==> src/rtl/if_pkg.sv <==
// Shared types and constants for the instruction-fetch PC generator.
package if_pkg;

  localparam int unsigned XLEN = 64;
  localparam int unsigned ILEN = 32;

  localparam logic [ILEN-1:0] NOP_INST = 32'h0000_0013;

  typedef enum logic [1:0] {
    ST_IDLE = 2'd0,
    ST_REQ  = 2'd1,
    ST_WAIT = 2'd2,
    ST_HOLD = 2'd3
  } if_state_e;

endpackage

==> src/rtl/if_pc_gen.sv <==
// Instruction-fetch PC generator: one outstanding imem request, redirect
// handling with in-flight response dropping, and a held IFR output slot.
// Optional macro IFP_PERF_CNT_EN adds fetch/redirect performance counters.
module if_pc_gen
  import if_pkg::*;
#(
  parameter logic [XLEN-1:0] RESET_PC = 64'h0000_0000_8000_0000
) (
  input  logic            clk,
  input  logic            rst,
  input  logic            stall_IFP,
  input  logic            branch_taken_IFP,
  input  logic [XLEN-1:0] branch_target_IFP,
  output logic            imem_req_valid,
  output logic [XLEN-1:0] imem_req_addr,
  input  logic            imem_req_ready,
  input  logic            imem_resp_valid,
  input  logic [ILEN-1:0] imem_resp_data,
  output logic            inst_valid_IFR,
  output logic [XLEN-1:0] pc_IFR,
  output logic [ILEN-1:0] inst_IFR,
`ifdef IFP_PERF_CNT_EN
  output logic [63:0]     fetch_cnt,
  output logic [63:0]     redirect_cnt,
`endif
  output logic            misalign_IFP
);

  if_state_e       state_q, state_d;
  logic [XLEN-1:0] pc_q, pc_d;
  logic            drop_q, drop_d;
  logic            req_valid_q, req_valid_d;
  logic            inst_valid_q, inst_valid_d;
  logic [XLEN-1:0] pc_ifr_q, pc_ifr_d;
  logic [ILEN-1:0] inst_q, inst_d;
  logic            misalign_q, misalign_d;
  logic            capture_c;

  // Next-state and datapath update; a redirect outranks every other event.
  always_comb begin
    state_d      = state_q;
    pc_d         = pc_q;
    drop_d       = drop_q;
    inst_valid_d = inst_valid_q;
    pc_ifr_d     = pc_ifr_q;
    inst_d       = inst_q;
    misalign_d   = 1'b0;
    capture_c    = 1'b0;

    if (branch_taken_IFP) begin
      pc_d         = {branch_target_IFP[XLEN-1:2], 2'b00};
      inst_valid_d = 1'b0;
      misalign_d   = |branch_target_IFP[1:0];
      unique case (state_q)
        ST_REQ: begin
          if (imem_req_ready) begin
            state_d = ST_WAIT;
            drop_d  = 1'b1;
          end else begin
            state_d = ST_REQ;
          end
        end
        ST_WAIT: begin
          if (imem_resp_valid) begin
            state_d = ST_REQ;
            drop_d  = 1'b0;
          end else begin
            drop_d  = 1'b1;
          end
        end
        default: state_d = ST_REQ;
      endcase
    end else begin
      unique case (state_q)
        ST_IDLE: state_d = ST_REQ;
        ST_REQ: begin
          if (imem_req_ready) state_d = ST_WAIT;
        end
        ST_WAIT: begin
          if (imem_resp_valid) begin
            if (drop_q) begin
              drop_d  = 1'b0;
              state_d = ST_REQ;
            end else begin
              capture_c    = 1'b1;
              inst_d       = imem_resp_data;
              pc_ifr_d     = pc_q;
              inst_valid_d = 1'b1;
              pc_d         = pc_q + XLEN'(4);
              state_d      = ST_HOLD;
            end
          end
        end
        ST_HOLD: begin
          if (!stall_IFP) begin
            inst_valid_d = 1'b0;
            state_d      = ST_REQ;
          end
        end
        default: state_d = ST_IDLE;
      endcase
    end

    req_valid_d = (state_d == ST_REQ);
  end

  // State and output registers with synchronous reset.
  always_ff @(posedge clk) begin
    if (rst) begin
      state_q      <= ST_IDLE;
      pc_q         <= RESET_PC;
      drop_q       <= 1'b0;
      req_valid_q  <= 1'b0;
      inst_valid_q <= 1'b0;
      pc_ifr_q     <= '0;
      inst_q       <= NOP_INST;
      misalign_q   <= 1'b0;
    end else begin
      state_q      <= state_d;
      pc_q         <= pc_d;
      drop_q       <= drop_d;
      req_valid_q  <= req_valid_d;
      inst_valid_q <= inst_valid_d;
      pc_ifr_q     <= pc_ifr_d;
      inst_q       <= inst_d;
      misalign_q   <= misalign_d;
    end
  end

`ifdef IFP_PERF_CNT_EN
  logic [63:0] fetch_cnt_q, fetch_cnt_d;
  logic [63:0] redirect_cnt_q, redirect_cnt_d;

  // Counter increments for captured instructions and redirect cycles.
  always_comb begin
    fetch_cnt_d    = fetch_cnt_q + 64'(capture_c);
    redirect_cnt_d = redirect_cnt_q + 64'(branch_taken_IFP);
  end

  // Counter registers, wrapping naturally at 2^64.
  always_ff @(posedge clk) begin
    if (rst) begin
      fetch_cnt_q    <= '0;
      redirect_cnt_q <= '0;
    end else begin
      fetch_cnt_q    <= fetch_cnt_d;
      redirect_cnt_q <= redirect_cnt_d;
    end
  end

  assign fetch_cnt    = fetch_cnt_q;
  assign redirect_cnt = redirect_cnt_q;
`endif

  assign imem_req_valid = req_valid_q;
  assign imem_req_addr  = pc_q;
  assign inst_valid_IFR = inst_valid_q;
  assign pc_IFR         = pc_ifr_q;
  assign inst_IFR       = inst_q;
  assign misalign_IFP   = misalign_q;

endmodule

==> config.mk <==
export PLATFORM = ihp-sg13g2
export DESIGN_NAME = if_pc_gen
export DESIGN_NICKNAME = d
export VERILOG_FILES = /design/src/rtl/if_pkg.sv /design/src/rtl/if_pc_gen.sv
export SDC_FILE = /design/constraint.sdc
export NUM_CORES = 1
export LEC_CHECK = 0
export ABC_AREA = 1
export BUFFER_PORTS_ARGS = -buffer_cell sg13g2_buf_1
export CAP_MARGIN = 30
export CORE_MARGIN = 17
export CORE_UTILIZATION = 40
export DETAILED_ROUTE_END_ITERATION = 8
export GPL_ROUTABILITY_DRIVEN = 0
export GPL_TIMING_DRIVEN = 0
export PLACE_DENSITY = 0.65
export SYNTH_ARGS = -nofsm -noshare
export SYNTH_HDL_FRONTEND = slang
export SYNTH_SLANG_ARGS = --single-unit
==> constraint.sdc <==
create_clock -name clk -period 5.4 [get_ports clk]
set_input_delay 1.08 -clock clk [delete_from_list [all_inputs] [get_ports clk]]
set_output_delay 1.08 -clock clk [all_outputs]
set_load 0.005 [all_outputs]
==> ihp-sg13g2_excerpts/config.mk <==
# Some lines of ihp-sg13g2/config.mk
# A value set with ?= is a default, which the design's own settings replace.
export DONT_USE_CELLS += \
sg13g2_lgcp_1 \
sg13g2_sighold \
sg13g2_slgcp_1 \
sg13g2_dfrbp_2
export IO_PLACER_V ?= Metal2
export IO_PLACER_H ?= Metal3
export CORE_MARGIN ?= 17.5
export PLACE_DENSITY ?= 0.65
export MIN_ROUTING_LAYER    ?= Metal2
export MAX_ROUTING_LAYER    ?= Metal5
==> ihp-sg13g2_excerpts/tech.lef <==
# Some lines of ihp-sg13g2/lef/sg13g2_tech.lef
LAYER Metal2
  TYPE ROUTING ;
  DIRECTION VERTICAL ;
  PITCH 0.48 ;
  WIDTH 0.20 ;
END Metal2
LAYER Metal3
  TYPE ROUTING ;
  DIRECTION HORIZONTAL ;
  PITCH 0.42 ;
  WIDTH 0.20 ;
END Metal3
LAYER Metal4
  TYPE ROUTING ;
  DIRECTION VERTICAL ;
  PITCH 0.48 ;
  WIDTH 0.20 ;
END Metal4
LAYER Metal5
  TYPE ROUTING ;
  DIRECTION HORIZONTAL ;
  PITCH 0.42 ;
  WIDTH 0.20 ;
END Metal5
# Some lines of ihp-sg13g2/lef/sg13g2_stdcell.lef
SITE CoreSite
  CLASS CORE ;
  SIZE 0.48 BY 3.78 ;
END CoreSite
==> ihp-sg13g2_excerpts/setRC.tcl <==
# Some lines of ihp-sg13g2/setRC.tcl
# kohm/um and pF/um, for estimates until the routed wires are extracted.
set_layer_rc -layer Metal2 -resistance 2.53519E-03 -capacitance 1.69121E-04
set_layer_rc -layer Metal3 -resistance 1.54329E-03 -capacitance 1.82832E-04
set_layer_rc -layer Metal4 -resistance 6.31424E-04 -capacitance 1.66454E-04
set_layer_rc -layer Metal5 -resistance 6.84051E-04 -capacitance 8.57431E-05
set_wire_rc -signal -resistance 2.07259E-03 -capacitance 1.73072E-04
set_wire_rc -clock -resistance 2.48603E-03 -capacitance 1.44812E-04
==> ihp-sg13g2_excerpts/cells.lib <==
/* An excerpt, not the whole library; the values are those that the flow read. Cells: for some kinds
   of gate, the type with the most total area after synthesis (run 1). It also covers part of the
   worst setup path after synthesis (run 1). Some of that path's arcs have their delay table, with
   only the index points near the path's slews and loads. Other cells, attributes and tables are
   omitted. */
/* ihp-sg13g2/lib/sg13g2_stdcell_typ_1p20V_25C.lib */
library (sg13g2_stdcell_typ_1p20V_25C) {
  delay_model : table_lookup;
  capacitive_load_unit (1,pf);
  leakage_power_unit : "1pW";
  time_unit : "1ns";
  voltage_unit : "1V";
  nom_temperature : 25;
  nom_voltage : 1.2;
  operating_conditions (sg13g2_stdcell_typ_1p20V_25C) {
    process : 1;
    temperature : 25;
    voltage : 1.2;
  }
  lu_table_template (TIMING_DELAY_7x7ds1) {
    variable_1 : input_net_transition;
    variable_2 : total_output_net_capacitance;
  }
  cell (sg13g2_a21oi_1) {
    area : 9.072;
    cell_leakage_power : 114.477;
    pin (Y) {
      direction : "output";
      function : "!((A1*A2)+B1)";
    }
    pin (A1) {
      direction : "input";
      capacitance : 0.00301392;
    }
    pin (A2) {
      direction : "input";
      capacitance : 0.00304949;
    }
    pin (B1) {
      direction : "input";
      capacitance : 0.00287829;
    }
  }
  cell (sg13g2_dfrbpq_1) {
    area : 48.9888;
    cell_leakage_power : 510.516;
    pin (Q) {
      direction : "output";
      function : "IQ";
      timing () {
        related_pin : "CLK";
        timing_sense : non_unate;
        timing_type : rising_edge;
        cell_rise (TIMING_DELAY_7x7ds1) {
          index_1 ("0.0186, 0.0966");
          index_2 ("0.001, 0.0234");
          values ( \
            "0.156312, 0.221556", \
            "0.193883, 0.259702" \
          );
        }
      }
    }
    pin (CLK) {
      direction : "input";
      capacitance : 0.00276968;
    }
    pin (D) {
      direction : "input";
      capacitance : 0.00141962;
    }
    pin (RESET_B) {
      direction : "input";
      capacitance : 0.00508666;
    }
    ff (IQ,IQN) {
      clear : "RESET_B'";
      clocked_on : "CLK";
      next_state : "D";
    }
  }
  cell (sg13g2_nand2_1) {
    area : 7.2576;
    pin (Y) {
      direction : "output";
      function : "!(A*B)";
      timing () {
        related_pin : "A";
        timing_sense : negative_unate;
        timing_type : combinational;
        cell_rise (TIMING_DELAY_7x7ds1) {
          index_1 ("0.0186, 0.0966, 0.174");
          index_2 ("0.001, 0.0234");
          values ( \
            "0.022718, 0.0868603", \
            "0.0437056, 0.129513", \
            "0.0541793, 0.163308" \
          );
        }
        cell_fall (TIMING_DELAY_7x7ds1) {
          index_1 ("0.0186, 0.0966");
          index_2 ("0.001, 0.0234");
          values ( \
            "0.0301493, 0.124142", \
            "0.0529312, 0.165599" \
          );
        }
      }
    }
    pin (A) {
      direction : "input";
      capacitance : 0.00288593;
    }
    pin (B) {
      direction : "input";
      capacitance : 0.00297812;
    }
  }
  cell (sg13g2_nand3_1) {
    area : 9.072;
    pin (Y) {
      direction : "output";
      function : "!(A*B*C)";
      timing () {
        related_pin : "C";
        timing_sense : negative_unate;
        timing_type : combinational;
        cell_fall (TIMING_DELAY_7x7ds1) {
          index_1 ("0.0966, 0.174");
          index_2 ("0.001, 0.0234, 0.039");
          values ( \
            "0.0828929, 0.223763, 0.317191", \
            "0.099889, 0.250183, 0.344842" \
          );
        }
      }
    }
    pin (A) {
      direction : "input";
      capacitance : 0.00287977;
    }
    pin (B) {
      direction : "input";
      capacitance : 0.00300949;
    }
    pin (C) {
      direction : "input";
      capacitance : 0.00297917;
    }
  }
  cell (sg13g2_nand4_1) {
    area : 10.8864;
    pin (Y) {
      direction : "output";
      function : "!(A*B*C*D)";
      timing () {
        related_pin : "A";
        timing_sense : negative_unate;
        timing_type : combinational;
        cell_fall (TIMING_DELAY_7x7ds1) {
          index_1 ("0.0186, 0.0966, 0.174");
          index_2 ("0.001, 0.0234, 0.039");
          values ( \
            "0.0571422, 0.23621, 0.358715", \
            "0.0832838, 0.269501, 0.392465", \
            "0.101703, 0.302745, 0.426483" \
          );
        }
      }
    }
    pin (A) {
      direction : "input";
      capacitance : 0.00287103;
    }
    pin (B) {
      direction : "input";
      capacitance : 0.00301034;
    }
    pin (C) {
      direction : "input";
      capacitance : 0.00302907;
    }
    pin (D) {
      direction : "input";
      capacitance : 0.00299934;
    }
  }
  cell (sg13g2_nor2b_1) {
    area : 9.072;
    pin (Y) {
      direction : "output";
      function : "!(A+!B_N)";
      timing () {
        related_pin : "A";
        timing_sense : negative_unate;
        timing_type : combinational;
        cell_rise (TIMING_DELAY_7x7ds1) {
          index_1 ("0.0186, 0.0966, 0.174");
          index_2 ("0.001, 0.0234");
          values ( \
            "0.035322, 0.168088", \
            "0.0582541, 0.20336", \
            "0.0706163, 0.236802" \
          );
        }
      }
    }
    pin (A) {
      direction : "input";
      capacitance : 0.00292348;
    }
    pin (B_N) {
      direction : "input";
      capacitance : 0.00226593;
    }
  }
  cell (sg13g2_nor2b_2) {
    area : 12.7008;
    pin (Y) {
      direction : "output";
      function : "!(A+!B_N)";
      timing () {
        related_pin : "A";
        timing_sense : negative_unate;
        timing_type : combinational;
        cell_fall (TIMING_DELAY_7x7ds1) {
          index_1 ("0.0186, 0.0966");
          index_2 ("0.001, 0.0468");
          values ( \
            "0.0200522, 0.0762119", \
            "0.0392955, 0.122412" \
          );
        }
      }
    }
    pin (A) {
      direction : "input";
      capacitance : 0.00567165;
    }
    pin (B_N) {
      direction : "input";
      capacitance : 0.00268047;
    }
  }
  cell (sg13g2_o21ai_1) {
    area : 9.072;
    cell_leakage_power : 126.64;
    pin (Y) {
      direction : "output";
      function : "!((A1+A2)*B1)";
    }
    pin (A1) {
      direction : "input";
      capacitance : 0.00337155;
    }
    pin (A2) {
      direction : "input";
      capacitance : 0.0033406;
    }
    pin (B1) {
      direction : "input";
      capacitance : 0.00320963;
    }
  }
}
After elaboration in Yosys (flattened, before gate mapping)
Cells that the tools add are included.
Widths: inputs -> output; s select.

word-level totals
  input bits = 102
  register bits after elaboration = 166

operators by class
  equality and inequality tests = 9
  bitwise logic cells = 2
  mux-type cells = 23
  $add $sub $neg = 1
  reductions and logical operators = 13

operators with widths
  cell                   number
  $mux 64                4
  $add 64x3->64 const B  1
  $mux 2                 7
  $reduce_and 4->1       3
  $mux 1                 8
  $ne 2x2->1 const B     4
  $pmux 2 s4             1
  $reduce_bool 2->1      4
  $reduce_and 3->1       2
  $reduce_or 2->1        3
  $eq 2x1->1 const B     2
  $eq 2x2->1 const B     2
  $pmux 1 s2             2
  $pmux 2 s2             1
  $ne 3x3->1 const B     1
  $logic_not 2->1        1
  $not 1->1              2

Longest topological paths before layout
Gate-level depths: netlist (run 1).

  word-level depth = 5
  gate-level depth with buffers = 18
  depth with buffers taken out = 18

Worst setup path before layout (run 1)
OpenSTA, ideal clock, no wires.

  path type = register -> register
  from = register pc_q[2] (netlist: imem_req_addr[2])
  to = register pc_q[60] (netlist: imem_req_addr[60])
  path buffers = 0
  clock period less this slack = 2.535 ns
  setup time = 0.118 ns
  required time = 5.282 ns
  stages on the path, launching flop included = 18
  data arrival time = 2.417 ns
  setup slack = 2.865 ns
  cells stage by stage = dfrbpq_1 nand3_1 nor3_2 nand4_1 nor3_2 nand4_1 nor3_2 nand4_1 nor3_2 nand4_1 nor3_2 nand4_1 nor3_2 nand4_1 nand2_1 nand2_1 nor2b_1 nor2b_2

between the ends
  longest elaborated chain between the ends = 5

RTL lines
  element                 line              RTL
  from (decl)             if_pc_gen.sv:30   logic [XLEN-1:0] pc_q, pc_d;
  from (signal assigned)  if_pc_gen.sv:120  pc_q <= pc_d;
  $add 64x3->64           if_pc_gen.sv:89   pc_d = pc_q + XLEN'(4);
  $mux 64                 if_pc_gen.sv:81   if (drop_q) begin
  $mux 64                 if_pc_gen.sv:80   if (imem_resp_valid) begin
  $mux 64                 if_pc_gen.sv:74   unique case (state_q)
  $mux 64                 if_pc_gen.sv:50   if (branch_taken_IFP) begin

Every way passes these cells. The select of a mux whose other input is x is not followed.
A chain may end at the register's enable or synchronous reset.

Worst setup path after layout (run 1)
  from = register pc_q[3] (netlist: imem_req_addr[3])
  to = register pc_q[63] (netlist: imem_req_addr[63])

The elaborated chain is that of the path after synthesis.

Use of the excerpt's cells after synthesis (run 1)
cells by type
  library cell      number  total area (um^2)
  dfrbpq_1          162     7936.2
  a21oi_1           148     1342.7
  o21ai_1           109     988.8
  nand2_1           71      515.3
  nand3_1           38      344.7
  nand4_1           11      119.8
  nor2b_1           10      90.7
  nor2b_2           1       12.7
  other types (21)  366     3008.2
  total             916     14359.1

Slew, load and delay along the worst setup path after synthesis (run 1)
OpenSTA, ideal clock, no wires.

start of the path
  path type = register -> register
  launch clock arrival = 0.0000 ns

arcs
  library cell  timing arc  edge in and out  input transition (ns)  load (pF)  cell delay (ns)
  dfrbpq_1      CLK -> Q    rise -> rise     0.0000                 0.0224     0.2096
  nand3_1       C -> Y      rise -> fall     0.0993                 0.0108     0.1456
  nor3_2        C -> Y      fall -> rise     0.1215                 0.0111     0.1222
  nand4_1       A -> Y      rise -> fall     0.1184                 0.0114     0.1764
  nor3_2        C -> Y      fall -> rise     0.1683                 0.0117     0.1363
  nand4_1       A -> Y      rise -> fall     0.1287                 0.0114     0.1798
  nor3_2        C -> Y      fall -> rise     0.1698                 0.0154     0.1550
  nand4_1       A -> Y      rise -> fall     0.1496                 0.0162     0.2289
  nor3_2        C -> Y      fall -> rise     0.2198                 0.0088     0.1307
  nand4_1       A -> Y      rise -> fall     0.1191                 0.0167     0.2225
  nor3_2        C -> Y      fall -> rise     0.2214                 0.0117     0.1465
  nand4_1       A -> Y      rise -> fall     0.1360                 0.0082     0.1553
  nor3_2        C -> Y      fall -> rise     0.1404                 0.0086     0.1145
  nand4_1       A -> Y      rise -> fall     0.1068                 0.0028     0.1012
  nand2_1       A -> Y      fall -> rise     0.0827                 0.0029     0.0470
  nand2_1       A -> Y      rise -> fall     0.0357                 0.0028     0.0432
  nor2b_1       A -> Y      fall -> rise     0.0346                 0.0058     0.0692
  nor2b_2       A -> Y      rise -> fall     0.0692                 0.0014     0.0332

end of the path
  data arrival time = 2.4171 ns
  required time = 5.2820 ns
  setup slack = 2.8649 ns

==> impl_metrics.csv, run 1 <==
group,metric,value,unit
outcome,outcome,"finished, violations left",
outcome,violations,"fanout limit",
cells_and_area,final_common_cell,"buf_1",
clocking,cts_setup_buffers,0,
timing,period_needed,3.45,ns
route,drt_iter0_drc,468,
timing,period_share,0.638,
logic_synthesis,synth_seq_cells,162,
timing,setup_slack,1.95,ns
placed_design,placed_area,0.0178,mm²
cells_and_area,final.fill_count,2055,
critical_path,worstSetupPathType,"reg -> reg",
placed_design,portBuffers,258,
clocking,numClockSinks,162,
timing,max_clock_freq,0.290,GHz
timing,tightestPinTransition,0.363,ns
route,vias,7996,
cells_and_area,area_delta_synth_final,34.7,%
timing,fin_tns_setup,0,ns
floorplanning,dieWidth,223,µm
critical_path,worstPathMaxFanout,6,
clocking,ctsHoldBuffers,0,
clocking,clock_latency,0.37,ns
logic_synthesis,ys_seq_area_frac,0.553,
global_routing,grt_pass1_vias,8172,
clocking,cts_buffer_depth,3,
logic_synthesis,synth_area,0.0144,mm²
route,antenna_left,0,
placed_design,dp_slack,2.02,ns
logic_synthesis,synth_cell_types,29,
timing,whs,0.285,ns
logic_synthesis,syn_inst,916,
floorplanning,io_pins,265,
timing,hold_viol_final,0,
global_routing,overflow,0,
logic_synthesis,ys_warn_count,1,
critical_path,start_kind,"register",
global_routing,grt_start_max_net_pins,17,
pwr,p_per_area,163,mW/mm²
pwr,design_power_total,3.15,mW
floorplanning,core_area,0.0350,mm²
pwr,irDropWorstVdd,4.65,mV
floorplanning,start_util,0.410,
placed_design,post-place-cells,1394,
logic_synthesis,ys.flop_type,"dfrbpq_1",
clocking,ctsResizeCount,0,
timing,skew,0.00657,ns
clocking,htree_levels,5,
floorplanning,die_area,0.0499,mm²
floorplanning,nWellTaps,0,
timing,rsz0062_at_grt,"false",
route,drcViolationCount,0,
clocking,clkTransAtPathRegs,0.03,ns
route,drt-wirelength-per-cell,28.8,µm
floorplanning,die_y,223,µm
clocking,cts_root_buf,"buf_8",
global_routing,grt_pass1_wl,61200,µm
global_routing,antenna_found_initial,0,
cells_and_area,antennaDiodeCount,0,
logic_synthesis,avgSynthCellArea,15.7,µm²
critical_path,arrival,3.69,ns
worst_hold_path,hold_path_class,"reg -> reg",
pwr,leakage,1060,nW
timing,drv_fanout,1,
cells_and_area,fin_cells,1445,
timing,setup_viol,0,
route,via_per_inst,5.53,
critical_path,crit_required,5.64,ns
flow_run,maxCapViolations,0,
placed_design,dp_hpwl,33800,µm
route,first_pass_iters,5,
global_routing,grt_util_all_layers,0.108,
cells_and_area,nets,1547,
timing,timing.final.max_slew_violations,0,
cells_and_area,final_cell_mix,"buf_1, dfrbpq_1, tiehi",
cells_and_area,fin_area,0.0193,mm²
cells_and_area,fin_util,0.552,
clocking,cts_tree,"built",
floorplanning,num_rows,49,
cells_and_area,drive_gt1_frac,0.0505,
timing,maxSlewHeadroom,0.855,
route,wl,41600,µm
critical_path,end_kind,"register",
clocking,cts-buffers-inserted,49,
==> power by group <==
part,internal [mW],switching [mW]
sequential,1.67,0.0240
combinational,0.0588,0.107
clock,0.879,0.403
total,2.61,0.534
==> area by class of cell <==
class                   count  area, µm²  area share
tie cells                 166       1200      0.0623
plain buffers              63        504      0.0261
flip-flops and latches    162       7940       0.410
multi-input cells         568       5240       0.271
clock buffers              49       1500      0.0778
clock inverters             2       10.9    0.000563
repair buffers            314       2280       0.118
inverters                 121        664      0.0343
==> routing by layer <==
layer,wire length (µm),GRT usage,vias to the layer above
Metal1,-,-,4141
Metal5,0,0,-
Metal2,20600,0.257,3689
Metal3,19700,0.183,166
Metal4,1330,0.00130,0
==> path summary, 6_finish.rpt <==
| kind | depth (start not counted) | end | start | slack (ns) |
|---|---|---|---|---|
| max reg2reg | 18 | imem_req_addr[63]$_SDFFE_PP0P_ | imem_req_addr[3]$_SDFFE_PP0P_ | 1.95 |
| max | 18 | imem_req_addr[63]$_SDFFE_PP0P_ | imem_req_addr[3]$_SDFFE_PP0P_ | 1.95 |
| min reg2reg | 2 | pc_IFR[32]$_SDFFE_PP0P_ | pc_IFR[32]$_SDFFE_PP0P_ | 0.29 |
| min | 2 | pc_IFR[32]$_SDFFE_PP0P_ | pc_IFR[32]$_SDFFE_PP0P_ | 0.29 |
==> cells in the mapped netlist, types with 2 or more instances <==
cell      count  area [µm²]
o21ai_1     109         989
nor3_2       13         212
a221oi_1      8         116
xnor2_1       6        87.1
nand2_1      71         515
nand4_1      11         120
a22oi_1      50         542
nand3_1      38         345
dfrbpq_1    162        7940
nor2_1       60         435
nand2b_1      5        45.4
buf_1        59         428
buf_4         2        29.0
and2_1        5        45.4
a21oi_1     148        1340
inv_1       120         653
a21o_1        3        38.1
nor2_2        3        32.7
nor4_1        2        21.8
nor3_1       19         172
nor2b_1      10        90.7
nand3b_1      4        50.8
buf_8         2        47.2
==> critical path, cell delays in order (launching register included) <==
cell and delay (ns):
dfrbpq_1 0.26, nand2_1 0.12, nor3_2 0.12, nand4_1 0.21, nor3_2 0.16, nand4_1 0.23, nor3_2 0.18, nand4_1 0.30
nor3_2 0.16, nand4_1 0.23, nor3_2 0.19, nand3_1 0.28, nor3_2 0.16, nand3_1 0.25, nor3_2 0.21, nand2_1 0.09
nand2_1 0.04, nor2b_1 0.09, nor2_1 0.04
==> kinds of logic after synthesis <==
group | count (synthesis) | synth area share
XOR/XNOR | 6 | 0.00607
other | 2 | 0.00101
flip-flops | 162 | 0.553
AO/OA/AOI/OAI | 318 | 0.211
buffers and inverters | 184 | 0.0814
AND/OR/NAND/NOR | 244 | 0.148
==> sequential cells by signal (all words and copies together) (netlist names) <==
name,count
imem_req_addr,62
pc_IFR,62
inst_IFR,32
state_q,2
drop_q,1
imem_req_valid,1
inst_valid_IFR,1
misalign_IFP,1
Power figures use the tool's default switching activity.
==> run 2, diff against run 1 <==
- ABC_AREA: 1 -> 0
- PLACE_DENSITY: 0.65 -> unset
- clock period: 5.4 -> 3.37 ns (I/O delays scaled with it)
==> run 2 against run 1 <==
- the run still ends with fanout limit unresolved
- largest cell class unchanged
- clock skew grew 0.00065 ns
- first-iteration DRC count grew 0.43%
- highest routed layer is now Metal5
- utilization shrank 1.5 points
- wire length grew 10%
- combinational power grew 78%
- critical endpoint is now pc_IFR[57]$_SDFFE_PP0P_
==> impl_metrics.csv, run 2 <==
group,metric,value,unit
outcome,outcome,"finished, violations left",
outcome,violations,"fanout limit",
pwr,design_power_total,5.08,mW
clocking,ctsResizeCount,0,
logic_synthesis,synth.largest_area_cell,"dfrbpq_1",
timing,setup_slack,1.11,ns
route,drcViolationCount,0,
clocking,numClockSinks,162,
clocking,cts_tree,"built",
global_routing,grt_pass1_vias,8987,
timing,max_clock_freq,0.443,GHz
floorplanning,core_area,0.0390,mm²
route,antenna_left,0,
clocking,ctsHoldBuffers,0,
critical_path,worstPathMaxFanout,8,
floorplanning,die_y,233,µm
global_routing,grt_util_all_layers,0.111,
timing,timing.final.max_slew_violations,0,
clocking,clkTransAtPathRegs,0.03,ns
floorplanning,die_area,0.0542,mm²
critical_path,worstSetupPathType,"in -> reg",
clocking,cts_buffer_depth,3,
timing,rsz0062_at_grt,"false",
placed_design,dp_hpwl,37100,µm
cells_and_area,final.fill_count,2310,
timing,period_share,0.671,
critical_path,end_kind,"register",
clocking,cts_setup_buffers,0,
cells_and_area,seqCellArea,0.00794,mm²
timing,fin_tns_setup,0,ns
cells_and_area,final_common_cell,"buf_1",
logic_synthesis,ys_seq_area_frac,0.502,
timing,tightestPinTransition,0.444,ns
route,wl,45900,µm
critical_path,cp-endpoint,"pc_IFR[57]$_SDFFE_PP0P_",
pwr,irDropWorstVdd,6.69,mV
global_routing,antenna_found_initial,0,
critical_path,worstSetupStartpoint,"imem_resp_valid",
logic_synthesis,yosysMostFrequentCell,"nand2_1",
logic_synthesis,synth_area,0.0158,mm²
logic_synthesis,ys_warn_count,1,
critical_path,reg2reg_setup_slack,1.24,ns
pwr,p_per_area,243,mW/mm²
route,first_pass_iters,4,
cells_and_area,antennaDiodeCount,0,
cells_and_area,fin_area,0.0209,mm²
clocking,htree_levels,5,
clocking,clock_latency,0.37,ns
timing,hold_viol_final,0,
clocking,cts_root_buf,"buf_8",
logic_synthesis,avgSynthCellArea,15.5,µm²
route,drt-wirelength-per-cell,29.3,µm
flow_run,maxCapViolations,0,
cells_and_area,drive_gt1_frac,0.0625,
timing,skew,0.00722,ns
global_routing,grt_start_max_net_pins,17,
placed_design,portBuffers,258,
logic_synthesis,syn_inst,1020,
critical_path,r2r_cells,12,
logic_synthesis,ys.flop_type,"dfrbpq_1",
placed_design,placed_area,0.0194,mm²
route,drt_iter0_drc,470,
floorplanning,num_rows,52,
floorplanning,dieWidth,233,µm
logic_synthesis,ys_top_cells_by_count,"nand2_1, dfrbpq_1, a21oi_1",
timing,drv_fanout,1,
route,vias,8817,
placed_design,dp_slack,0.726,ns
floorplanning,start_util,0.406,
cells_and_area,area_delta_synth_final,32.4,%
route,via_per_inst,5.62,
timing,period_needed,2.26,ns
global_routing,grt_pass1_wl,67700,µm
timing,maxSlewHeadroom,0.823,
cells_and_area,final_cell_mix,"buf_1, nand2_1, dfrbpq_1, tiehi, a21oi_1",
critical_path,crit_required,3.60,ns
logic_synthesis,synthDominantCellAreaShare,0.502,
logic_synthesis,synth_seq_cells,162,
critical_path,r2r-end,"pc_IFR[57]$_SDFFE_PP0P_",
logic_synthesis,synth_cell_types,34,
cells_and_area,multi_input_area,0.00672,mm²
critical_path,arrival,2.49,ns
critical_path,reg2reg_from,"state_q[0]$_SDFF_PP0_",
global_routing,overflow,0,
worst_hold_path,hold_path_class,"reg -> reg",
critical_path,start_kind,"primary input",
logic_synthesis,synth_area_leaders,"dfrbpq_1, nand2_1, a21oi_1",
cells_and_area,nets,1670,
floorplanning,nWellTaps,0,
pwr,leakage,1210,nW
clocking,cts-buffers-inserted,49,
floorplanning,io_pins,265,
timing,setup_viol,0,
-- run 2: changes by cell type in the layout (fill, tap and decap cells not counted), moves of 26 or more --
| cell | previous run | this run |
|---|---|---|
| and4_1 | 0 | 26 |
| buf_2 | 0 | 27 |
| a22oi_1 | 50 | 5 |
| nor4_1 | 2 | 55 |
| buf_1 | 373 | 401 |
| nand2_1 | 71 | 229 |
| o21ai_1 | 109 | 33 |
| inv_1 | 122 | 22 |
-- run 2: layout make-up --
class                   instances  area share
clock inverters                 2    0.000520
repair buffers                333       0.115
flip-flops and latches        162       0.379
clock buffers                  49      0.0718
multi-input cells             723       0.321
plain buffers                 113      0.0495
tie cells                     166      0.0575
inverters                      20     0.00520
-- run 2: metrics by stage --
stage                     hold slack, ns   util  std cells
final                              0.291  0.537       1568
after global routing               0.307  0.537       1568
after CTS                          0.295  0.537       1568
after detailed placement           0.287  0.498       1517
after global placement             0.284  0.484       1442
after floorplan                    0.285      -       1184
-- run 2: critical path: stages --
cell	delay [ns]
buf_1	0.08
nand3b_1	0.07
buf_2	0.09
buf_1	0.17
nor2_1	0.16
nand2_1	0.06
buf_1	0.16
buf_2	0.17
buf_1	0.32
buf_2	0.19
buf_1	0.17
nand2_1	0.09
a21oi_1	0.10
-- run 2: logic make-up after synthesis --
family,after synthesis,share of synthesized area
multiplexers,10,0.0115
buffers and inverters,133,0.0724
other,2,0.000918
AO/OA/AOI/OAI,169,0.0986
AND/OR/NAND/NOR,527,0.299
flip-flops,162,0.502
XOR/XNOR,17,0.0156
-- run 2: how the worst min path moves through the flow --
stage	to	depth (start not counted)	start	slack, ns
floorplan	inst_IFR[10]$_SDFFE_PP0P_	2	inst_IFR[10]$_SDFFE_PP0P_	0.29
global placement	pc_IFR[42]$_SDFFE_PP0P_	2	pc_IFR[42]$_SDFFE_PP0P_	0.28
detailed placement	pc_IFR[59]$_SDFFE_PP0P_	2	pc_IFR[59]$_SDFFE_PP0P_	0.29
CTS	pc_IFR[59]$_SDFFE_PP0P_	2	pc_IFR[59]$_SDFFE_PP0P_	0.29
global route	inst_IFR[3]$_SDFFE_PP0P_	2	inst_IFR[3]$_SDFFE_PP0P_	0.31
finish	inst_IFR[3]$_SDFFE_PP0P_	2	inst_IFR[3]$_SDFFE_PP0P_	0.29
-- run 2: report_power, final --
group	total (mW)	switching [mW]	internal [mW]
Sequential	2.71	0.0425	2.67
Combinational	0.295	0.183	0.112
Clock	2.07	0.663	1.41
Total	5.08	0.888	4.19
-- run 2: routing by layer --
layer,global-route usage,wire [µm]
Metal5,0,67
Metal2,0.265,22700
Metal3,0.184,21400
Metal4,0.00129,1710
==> run 3, diff against run 2 <==
- PLACE_DENSITY: unset -> 0.66
- clock period: 3.37 -> 1.9 ns (I/O delays scaled with it)
==> run 3 against run 2 <==
- the run still ends with fanout limit unresolved
- clock skew up 0.014 ns
- sequential share of layout area down 0.35 points
- cell area up 0.94%
- sequential power up 77%
- clock power up 78%
- critical path depth down 2
- worst setup slack worse by 0.99 ns
- combinational power up 79%
==> impl_metrics.csv, run 3 (same netlist as run 2, synthesis figures left out) <==
group,metric,value,unit
timing,fin_tns_setup,0,ns
global_routing,grt_pass1_wl,67800,µm
timing,skew,0.0208,ns
pwr,irDropWorstVdd,7.69,mV
floorplanning,dieWidth,233,µm
worst_hold_path,min_to,"inst_IFR[25]$_SDFFE_PP0P_",
global_routing,overflow,0,
critical_path,start_kind,"register",
cells_and_area,nets,1675,
outcome,outcome,"finished, violations left",
placed_design,dp_hpwl,37100,µm
cells_and_area,final_common_cell,"buf_1",
critical_path,slowest_stage,"dfrbpq_1",
timing,max_clock_freq,0.562,GHz
cells_and_area,fin_area,0.0211,mm²
clocking,cts_root_buf,"buf_8",
critical_path,reg2reg_from,"imem_req_addr[33]$_SDFFE_PP0P_",
route,drcViolationCount,0,
route,via_per_inst,5.74,
floorplanning,nWellTaps,0,
global_routing,antenna_found_initial,0,
timing,drv_fanout,1,
global_routing,grt_start_max_net_pins,17,
route,first_pass_iters,5,
critical_path,crit_required,2.12,ns
route,antenna_left,0,
cells_and_area,drive_gt1_frac,0.0795,
cells_and_area,final_cell_mix,"buf_1, nand2_1, tiehi",
timing,timing.final.max_slew_violations,0,
clocking,clock_latency,0.38,ns
timing,hold_viol_final,0,
route,drt_iter0_drc,571,
clocking,cts_buffer_depth,3,
timing,setup_viol,0,
timing,tightestPinTransition,0.355,ns
timing,maxSlewHeadroom,0.858,
critical_path,arrival,2.00,ns
floorplanning,num_rows,52,
placed_design,dp_slack,-0.452,ns
floorplanning,io_pins,265,
timing,period_needed,1.78,ns
cells_and_area,antennaDiodeCount,0,
placed_design,post-place-cells,1517,
floorplanning,die_area,0.0542,mm²
clocking,clkTransAtPathRegs,0.03,ns
critical_path,end_kind,"register",
critical_path,r2r-end,"imem_req_addr[55]$_SDFFE_PP0P_",
critical_path,worstSetupPathType,"reg -> reg",
cells_and_area,fin_util,0.542,
critical_path,worstSetupStartpoint,"imem_req_addr[33]$_SDFFE_PP0P_",
timing,setup_slack,0.119,ns
worst_hold_path,hold_path_class,"in -> reg",
timing,period_share,0.937,
route,vias,9033,
clocking,htree_levels,5,
critical_path,cpMostUsedCell,"buf_2",
critical_path,max_stage_delay,0.19,ns
route,wl,46000,µm
placed_design,portBuffers,258,
pwr,leakage,1200,nW
clocking,cts_tree,"built",
outcome,violations,"fanout limit",
global_routing,grt_pass1_vias,9075,
placed_design,placed_area,0.0194,mm²
floorplanning,die_y,233,µm
flow_run,maxCapViolations,0,
clocking,ctsHoldBuffers,0,
floorplanning,start_util,0.406,
critical_path,crit_chain,"buf_4 > and4_1 > buf_2 > buf_2 > and2_1 > and3_1 > buf_2 > buf_4 > buf_1 > a21oi_1 > nor4_1",
worst_hold_path,hold_depth,3,
floorplanning,core_area,0.0390,mm²
clocking,numClockSinks,162,
timing,rsz0062_at_grt,"false",
critical_path,worstPathMaxFanout,8,
cells_and_area,fin_cells,1573,
critical_path,reg2reg_setup_slack,0.12,ns
critical_path,r2r_cells,11,
global_routing,grt_util_all_layers,0.111,
pwr,p_per_area,426,mW/mm²
clocking,cts-buffers-inserted,49,
worst_hold_path,min-delay-start,"imem_resp_data[25]",
route,drt-wirelength-per-cell,29.2,µm
cells_and_area,area_delta_synth_final,33.6,%
-- run 3: cell types whose count changed in the layout (fill, tap and decap cells not counted), sizes merged --
cell | previous run | this run
buf | 495 | 500
-- run 3: where the power goes --
group | total [mW] | internal [mW] | switching, mW
clock | 3.68 | 2.50 | 1.17
sequential | 4.80 | 4.73 | 0.0730
combinational | 0.529 | 0.201 | 0.328
total | 9.01 | 7.43 | 1.57
-- run 3: routing by layer --
metal / up-vias / wire (µm) / GRT usage
Metal5: - / 31 / 0
Metal4: 8 / 2440 / 0.00506
Metal3: 357 / 21600 / 0.186
Metal2: 4086 / 21900 / 0.262
Metal1: 4582 / - / -
-- run 3: timing repair --
item	4_1_cts	5_1_grt
setup buffers	2	4
pin swaps	1	1
endpoints found under the setup margin	41	69
resized for setup	7	23
-- run 3: worst max path at each step --
stage,end,cells after the start
4_1_cts,imem_req_addr[40]$_SDFFE_PP0P_,10
3_3_place_gp,inst_IFR[12]$_SDFFE_PP0P_,10
6_report,imem_req_addr[55]$_SDFFE_PP0P_,11
5_1_grt,pc_IFR[61]$_SDFFE_PP0P_,11
2_1_floorplan,imem_req_addr[26]$_SDFFE_PP0P_,7
3_5_place_dp,pc_IFR[61]$_SDFFE_PP0P_,13
-- run 3: cell type report --
cell class	instances	area [µm²]
plain buffers	112	1030
clock buffers	49	1500
clock inverters	2	10.9
fillers	2272	17800
inverters	20	109
multi-input cells	723	6810
flip-flops and latches	162	7940
tie cells	166	1200
repair buffers	339	2520
-- run 3: per-stage QoR --
stage | hold slack, ns | power [mW]
detailed placement | 0.290 | 5.36
global route | 0.105 | 9.29
CTS | 0.137 | 9.05
floorplan | 0.285 | 5.10
global placement | 0.284 | 5.32
finish | 0.163 | 9.01
-- run 3: worst max-delay path: cells and delay by family, from the launching register on --
family          cells  cell delay, ns
buf+inv             6            0.72
simple gates        4            0.60
flops               1            0.19
compound gates      1            0.11
